--- src/rtl/uart_rx.sv ---
// 8N1 UART receiver: two-flop synchroniser, mid-bit sampling, LSB-first assembly,
// one-cycle valid / frame_err strobes.
module uart_rx #(
  parameter int CLKS_PER_BIT = 16,
  parameter int length       = 8
) (
  input  logic              CLK,
  input  logic              reset,
  input  logic              rx,
  output logic [length:1]   data,
  output logic              valid,
  output logic              frame_err,
  output logic              busy
);

  localparam int HALF = CLKS_PER_BIT / 2;
  localparam int CW   = $clog2(CLKS_PER_BIT);
  localparam int BW   = $clog2(length + 1);

  typedef enum logic [2:0] {WAIT_IDLE, IDLE, START, DATA, STOP} state_t;

  state_t            r_state, w_nxt_state;
  logic              r_rx_s1, r_rx_s;
  logic [CW-1:0]     r_cnt;
  logic [BW-1:0]     r_bit_idx;
  logic [length:1]   r_shift;
  logic              w_half_hit, w_bit_hit, w_last_bit;
  logic              w_shift_en, w_load, w_ferr;

  always_ff @(posedge CLK or posedge reset) begin
    if (reset) begin
      r_rx_s1 <= 1'b0;
      r_rx_s  <= 1'b0;
    end else begin
      r_rx_s1 <= rx;
      r_rx_s  <= r_rx_s1;
    end
  end

  assign w_half_hit = (r_cnt == CW'(HALF - 1));
  assign w_bit_hit  = (r_cnt == CW'(CLKS_PER_BIT - 1));
  assign w_last_bit = (r_bit_idx == BW'(length - 1));

  always_ff @(posedge CLK or posedge reset) begin
    if (reset) r_state <= WAIT_IDLE;
    else       r_state <= w_nxt_state;
  end

  always_comb begin
    w_nxt_state = r_state;
    w_shift_en  = 1'b0;
    w_load      = 1'b0;
    w_ferr      = 1'b0;
    case (r_state)
      // Line must be seen high before a start edge is trusted.
      WAIT_IDLE: if (r_rx_s) w_nxt_state = IDLE;
      IDLE:      if (!r_rx_s) w_nxt_state = START;
      START:     if (w_half_hit) w_nxt_state = r_rx_s ? IDLE : DATA;
      DATA: begin
        if (w_bit_hit) begin
          w_shift_en = 1'b1;
          if (w_last_bit) w_nxt_state = STOP;
        end
      end
      STOP: begin
        if (w_bit_hit) begin
          if (r_rx_s) begin
            w_load      = 1'b1;
            w_nxt_state = IDLE;
          end else begin
            w_ferr      = 1'b1;
            w_nxt_state = WAIT_IDLE;
          end
        end
      end
      default: w_nxt_state = WAIT_IDLE;
    endcase
  end

  always_ff @(posedge CLK or posedge reset) begin
    if (reset) begin
      r_cnt     <= '0;
      r_bit_idx <= '0;
      r_shift   <= '0;
      data      <= '0;
      valid     <= 1'b0;
      frame_err <= 1'b0;
    end else begin
      r_cnt <= (w_nxt_state != r_state) ? '0 : r_cnt + CW'(1);
      if (r_state != DATA)  r_bit_idx <= '0;
      else if (w_shift_en)  r_bit_idx <= r_bit_idx + BW'(1);
      // Right shift in at the MSB so the first received bit ends in bit 1.
      if (w_shift_en) r_shift <= {r_rx_s, r_shift[length:2]};
      if (w_load)     data    <= r_shift;
      valid     <= w_load;
      frame_err <= w_ferr;
    end
  end

  assign busy = (r_state != IDLE);

endmodule
--- config.mk ---
export PLATFORM = ihp-sg13g2
export DESIGN_NAME = uart_rx
export DESIGN_NICKNAME = d
export VERILOG_FILES = /design/src/rtl/uart_rx.sv
export SDC_FILE = /design/constraint.sdc
export NUM_CORES = 1
export LEC_CHECK = 0
export BUFFER_PORTS_ARGS = -buffer_cell sg13g2_buf_2
export CAP_MARGIN = 20
export CELL_PAD_IN_SITES_DETAIL_PLACEMENT = 0
export CELL_PAD_IN_SITES_GLOBAL_PLACEMENT = 2
export CORE_MARGIN = 25
export CORE_UTILIZATION = 41
export DETAILED_ROUTE_END_ITERATION = 7
export GPL_ROUTABILITY_DRIVEN = 1
export PLACE_DENSITY_LB_ADDON = 0.1
export SLEW_MARGIN = 40
export SYNTH_ARGS = -nofsm -noshare
export SYNTH_HDL_FRONTEND = slang
export SYNTH_SLANG_ARGS = --single-unit
export TNS_END_PERCENT = 5
--- constraint.sdc ---
create_clock -name CLK -period 1.3 [get_ports CLK]
set_input_delay 0.13 -clock CLK [delete_from_list [all_inputs] [get_ports CLK]]
set_output_delay 0.13 -clock CLK [all_outputs]
set_load 0.01 [all_outputs]
Yosys cells after proc, flatten, opt, wreduce, memory -nomap -nowiden
Index checks and enable logic that the tools add are counted.
{"block": "classes", "n_addsub": 2, "n_mul": 0, "div_mod_pow": 0, "n_lt_le_gt_ge": 0, "n_eq_ne": 10, "n_shift": 0, "n_mux": 20, "bitwise_logic": 0, "n_reduce_logical": 2}
{"operator": "two-way mux 3 bit", "n": 6}
{"operator": "one-hot mux 3 bit (5 select lines)", "n": 1}
{"operator": "two-way mux 4 bit", "n": 3}
{"operator": "two-way mux 1 bit", "n": 9}
{"operator": "adder 4 x 1 -> 4 bit (second input constant)", "n": 2}
{"operator": "== test 4 x 3 -> 1 bit (second input constant)", "n": 2}
{"operator": "== test 3 x 2 -> 1 bit (second input constant)", "n": 2}
{"operator": "== test 4 bit (second input constant)", "n": 1}
{"operator": "== test 3 x 1 -> 1 bit (second input constant)", "n": 1}
{"operator": "== test 3 bit (second input constant)", "n": 1}
{"operator": "logical NOT 3 bit", "n": 1}
{"operator": "!= test 3 x 1 -> 1 bit (second input constant)", "n": 1}
{"operator": "!= test 3 x 2 -> 1 bit (second input constant)", "n": 1}
{"operator": "!= test 3 bit", "n": 1}
{"operator": "two-way mux 2 bit", "n": 1}
{"operator": "nonzero test 2 bit", "n": 1}
{"block": "totals", "reg_bits": 31, "latchBits": 0, "mem_bits_rw": 0, "mem_bits_ro": 0, "inputBits": 3, "output_inout_bits": 11, "elab_cells": 43, "memories": 0}

Longest topological paths before layout
{"block": "depth", "word_depth": 6, "mapped_depth": 5, "depth_no_buf": 4}

Worst setup path before layout
Ideal clock, no wire load.
{"block": "synth_timing", "path_kind": "register to register", "startpoint": "register r_state[2]", "endpoint": "register r_shift[8] in the netlist's numbering", "setup_ps": 122, "arrival_time_ps": 870, "required_time_ps": 1178, "path_slack_ps": 308, "stages_incl_launch_ff": 5, "path_buffers": 0, "period_less_slack_ps": 992, "cell_sequence": "dfrbpq_1 inv_8 nand3_1 nor2_2 mux2_1"}
{"block": "synth_between", "elab_chain_cells": 2}
{"item": "start: declaration", "line_no": "22", "text": "state_t r_state, w_nxt_state;"}
{"item": "start signal: assignment", "line_no": "46", "text": "else r_state <= w_nxt_state;"}
{"item": "== test 3 x 2 -> 1 bit", "line_no": "54", "text": "case (r_state)"}
{"item": "two-way mux 1 bit", "line_no": "54"}
{"item": "end signal: assignment", "line_no": "93", "text": "if (w_shift_en) r_shift <= {r_rx_s, r_shift[length:2]};"}
{"item": "end: declaration", "line_no": "26", "text": "logic [length:1] r_shift;"}
No other way between the ends.
A chain may end at the register's enable or synchronous reset.

Final worst setup path
{"block": "layout_timing", "startpoint": "register r_cnt[3]", "endpoint": "register data[6] in the netlist's numbering"}
{"block": "layout_between", "elab_chain_cells": 3}
{"item": "start: declaration", "line_no": "24", "text": "logic [CW-1:0] r_cnt;"}
{"item": "start signal: assignment", "line_no": "89", "text": "r_cnt <= (w_nxt_state != r_state) ? '0 : r_cnt + CW'(1);"}
{"item": "== test 4 bit", "line_no": "41", "text": "assign w_bit_hit = (r_cnt == CW'(CLKS_PER_BIT - 1));"}
{"item": "two-way mux 1 bit", "line_no": "66", "text": "if (w_bit_hit) begin"}
{"item": "two-way mux 1 bit", "line_no": "54"}
{"item": "end signal: assignment", "line_no": "94", "text": "if (w_load) data <= r_shift;"}
{"item": "end: declaration", "line_no": "10", "text": "output logic [length:1] data,"}
No other way between the ends.

==> results.md <==
- The total placed cells including tap cells is 132.
- The first global-routing pass estimated 5.96 mm of wire.
- The share of the synthesized area in compound gates (AO/OA/AOI/OAI) is 2.56%.
- The all-layer global routing usage is 3.47%.
- Dividing the detail-routed wire length by the instance count gives 25.2 um.
- The reported leakage power is 0.203 uW.
- The type of origin of the critical path is a register.
- The type of destination of the critical path is a register.
- The buffer cell driving the clock tree root is sg13g2_buf_4.
- The number of buffers on the longest clock path is 2.
- At the later pin of the worst-skew pair, clock insertion delay measures 0.22 ns.
- Synthesis produced a netlist with a net count of 115.
- The layout has 345 filler cells.
- 14 I/O pins were placed.
- The worst-case setup slack after placement is 0.133 ns.
- The final core area utilization is 47.7%.
- Counting the buffers created by CTS gives 9.
- The flow ran to the end, and the final reports show no timing, DRC or antenna violations.
- The number of max-fanout violations in the final report is 0.
- The simple-gate portion of the synthesized area is 17.3%.
- The number of port buffers is 13.
- The fraction of synthesized area in multiplexers is 11.7%.
- Setup total negative slack on the finished layout was measured at 0 ns.
- The largest individual stage delay along the critical path comes from the cell sg13g2_dfrbpq_1.
- The initial antenna violation count is 0.
- Of all nets on the critical path, the largest fanout is 8.
- The class of the tightest hold or removal check is reg2reg.
- The ratio of routed vias to standard cells is 6.10.
- The mean instance size in the synthesized netlist is 22.2 sq um.
- Detailed routing inserted a total of 872 vias.
- The via count of the first global-routing pass is 977.
- The layer with the highest usage is Metal2.
- The distinct cell type count of the synthesized netlist is 23.
- For the pin with the worst max-slew slack, the measured transition is 0.249 ns.
- Ranked by total cell area, the synthesized netlist is headed by sg13g2_dfrbpq_1 (61%), sg13g2_mux2_1 (12%), sg13g2_and3_1 (3.1%).
- The die covers 16300 sq um.
- The post-CTS setup repair buffer count is 0.
- The setup skew after layout is 0.00777 ns.
- The delay of the slowest cell on the worst path is 0.25 ns.
- The cell count after synthesis is 112.
- For the worst setup path, the data required time is 1.40 ns.
- Among all flip-flop cells after synthesis, the most frequent one is sg13g2_dfrbpq_1.
- The length of the first detailed-routing pass in iterations is 4.
- The worst voltage drop across the vdd grid is 9.18 mV.
- Global routing consumed, on the Metal2 layer, 8.37% of the routing resources.
- The power density over the cells is 819 nW/um^2.
- The clock slew at the register clock pins of the worst setup and hold paths is 0.04 ns.
- The achievable frequency is 852 MHz.
- The maximum number of pins on one net before global-route repair is 9.
- Setup repair after global routing left no endpoint under its margin.
- The most common cell in the synthesized netlist is sg13g2_dfrbpq_1.
- The total placed instance area is 2640 sq um.
- The area share of the largest cell type after synthesis is 61.2%.
- In this run, post-CTS repair resized a total of 0 instances.
- Measured against its own limit, the worst slew margin works out to 90.1%.
- The share of the clock period used by the worst path after layout is 90.3%.
- The non-filler instance count after layout is 143.
- Global routing consumed, on the Metal3 layer, 5.81% of the routing resources.
- Relative to the synthesized area, the layout overhead comes to 12.4%.
- 0 antenna diodes ended up in the layout.
- The remaining antenna violation count is 0.
- After synthesis, the most frequently instantiated cells are sg13g2_dfrbpq_1 (31), sg13g2_mux2_1 (16), sg13g2_nor2_1 (7).
- The synthesized design contains 31 register bits.
- CTS built an H-tree with a depth of 3.
- The synthesized netlist devotes 4.09% of its cell area to XOR and XNOR gates.
- The fraction of final layout cells with drive strength greater than 1 is 17.5%.
- The number of maximum-capacitance constraint violations is 0.
- The flow inserted 0 tap cells.
- The share of the Yosys chip area taken by registers is 61.2%.
- The chip height is 128 um.
- For this run, the number of Yosys warnings is 1.
- For the worst setup path, the data arrival time is 1.27 ns.
- The cell type with the highest aggregate area in the netlist is sg13g2_dfrbpq_1.
- The clock drives 31 sinks.
- The final worst setup slack is 0.126 ns.
- The number of violations reported at the end of detailed-routing iteration 0 is 66.
- The number of pins exceeding their max-slew limit in the final report came to 0.
- The number of placement rows is 20.
- After floorplanning, the core was sized to cover 5840 sq um.
- For the finished layout, the period the worst path requires is 1.17 ns.
- The CTS tree is done.
- The final hold violation count came to 0.
- The placed wire-length estimate after detailed placement is 2.65 mm.
- The main combinational cell family by area after synthesis is simple AND/OR/NAND/NOR gates.
- The starting density of the core is 42.5%.
- The final layout contains 147 nets.
- Summed over all layers, the routed wires come to 3.61 mm.
- The remaining global-route overflow is 0.
- Traced cell by cell, the critical path runs through and4_1 > nand4_1 > buf_1 > mux2_1.
- The routability congestion estimate is 0.477.
- The post-detailed-route DRC marker count is 0.
- The horizontal die dimension is 128 um.
- The area of all placed cells without fillers is 2790 sq um.
- The fraction of Metal4 tracks used by global routing is 0%.
- Setup violations remaining at the end of the flow were counted as 0.
- The path type of the worst setup path is reg2reg.
- The cell area after synthesis is 2480 sq um.
-- worst paths after layout --
kind	slack (ns)	cells past startpoint	start	to
setup / recovery	0.13	4	r_cnt[3]$_DFF_PP0_	data[6]$_DFFE_PP0P_
setup reg to reg	0.13	4	r_cnt[3]$_DFF_PP0_	data[6]$_DFFE_PP0P_
max in group asynchronous	0.79	3	reset	data[8]$_DFFE_PP0P_
hold / removal	0.19	0	r_rx_s1$_DFF_PP0_	r_rx_s$_DFF_PP0_
hold reg to reg	0.19	0	r_rx_s1$_DFF_PP0_	r_rx_s$_DFF_PP0_
min in group asynchronous	0.22	2	reset	r_rx_s1$_DFF_PP0_
-- layer usage --
metal / vias up / wire length, um
Metal5: - / 0
Metal2: 383 / 1960
Metal4: 0 / 7
Metal3: 2 / 1640
Metal1: 487 / -
-- flip-flops by register name, indices dropped and copies added, names as in the netlist --
signal and count:
valid 1, r_rx_s1 1, r_cnt 4, r_state 3, data 8, r_bit_idx 4, frame_err 1, r_shift 8
r_rx_s 1
-- kinds of logic (layout without fill, tap and decap cells) --
group           count (synthesis)  in the layout
compound gates                  7              7
xor+xnor                        7              7
buf+inv                         9             40
flops                          31             31
mux                            16             16
simple gates                   42             42
-- where the power goes --
part | total, uW | switching [uW] | internal, uW
Combinational | 281 | 140 | 141
Sequential | 1530 | 89.5 | 1440
Clock | 472 | 217 | 255
-- placed cells by master, fill, tap and decap left out, types with 2 or more instances in the layout --
cell type,n
sg13g2_mux2_1,16
sg13g2_o21ai_1,2
sg13g2_or3_1,2
sg13g2_a21oi_1,5
sg13g2_or2_1,3
sg13g2_nand2_1,4
sg13g2_nand3_1,5
sg13g2_inv_1,7
sg13g2_and3_1,6
sg13g2_nor2_1,7
sg13g2_nor4_1,5
sg13g2_buf_1,9
sg13g2_buf_2,13
sg13g2_dfrbpq_1,31
sg13g2_xor2_1,3
sg13g2_buf_4,9
sg13g2_nand2b_1,2
sg13g2_xnor2_1,4
sg13g2_nand4_1,3
-- per-stage QoR --
stage               hold WS, ns  total power [uW]
floorplan                 0.162              1740
global placement          0.185              1820
detailed placement        0.189              1820
CTS                       0.196              2300
global route              0.197              2390
finish                    0.195              2280
-- cell type report --
type                    count  area (sq um)  area share [%]
repair buffers             23           200            7.16
inverters                   7          50.8            1.82
flip-flops and latches     31          1520            54.5
multi-input cells          72           884            31.7
clock buffers               9           131            4.68
clock inverters             1          5.44           0.195
-- critical path, delay by kind of cell, from the launching register on --
kind          cells  cell delay [ns]
simple gates      2             0.41
flops             1             0.25
mux               1             0.18
buf+inv           1             0.22
-- repair_timing --
item,4_1_cts,5_1_grt
endpoints found under the hold margin,1,0
hold buffers,1,0
endpoints found under the setup margin,0,0
Note: power is estimated with default switching activity, not from simulation.
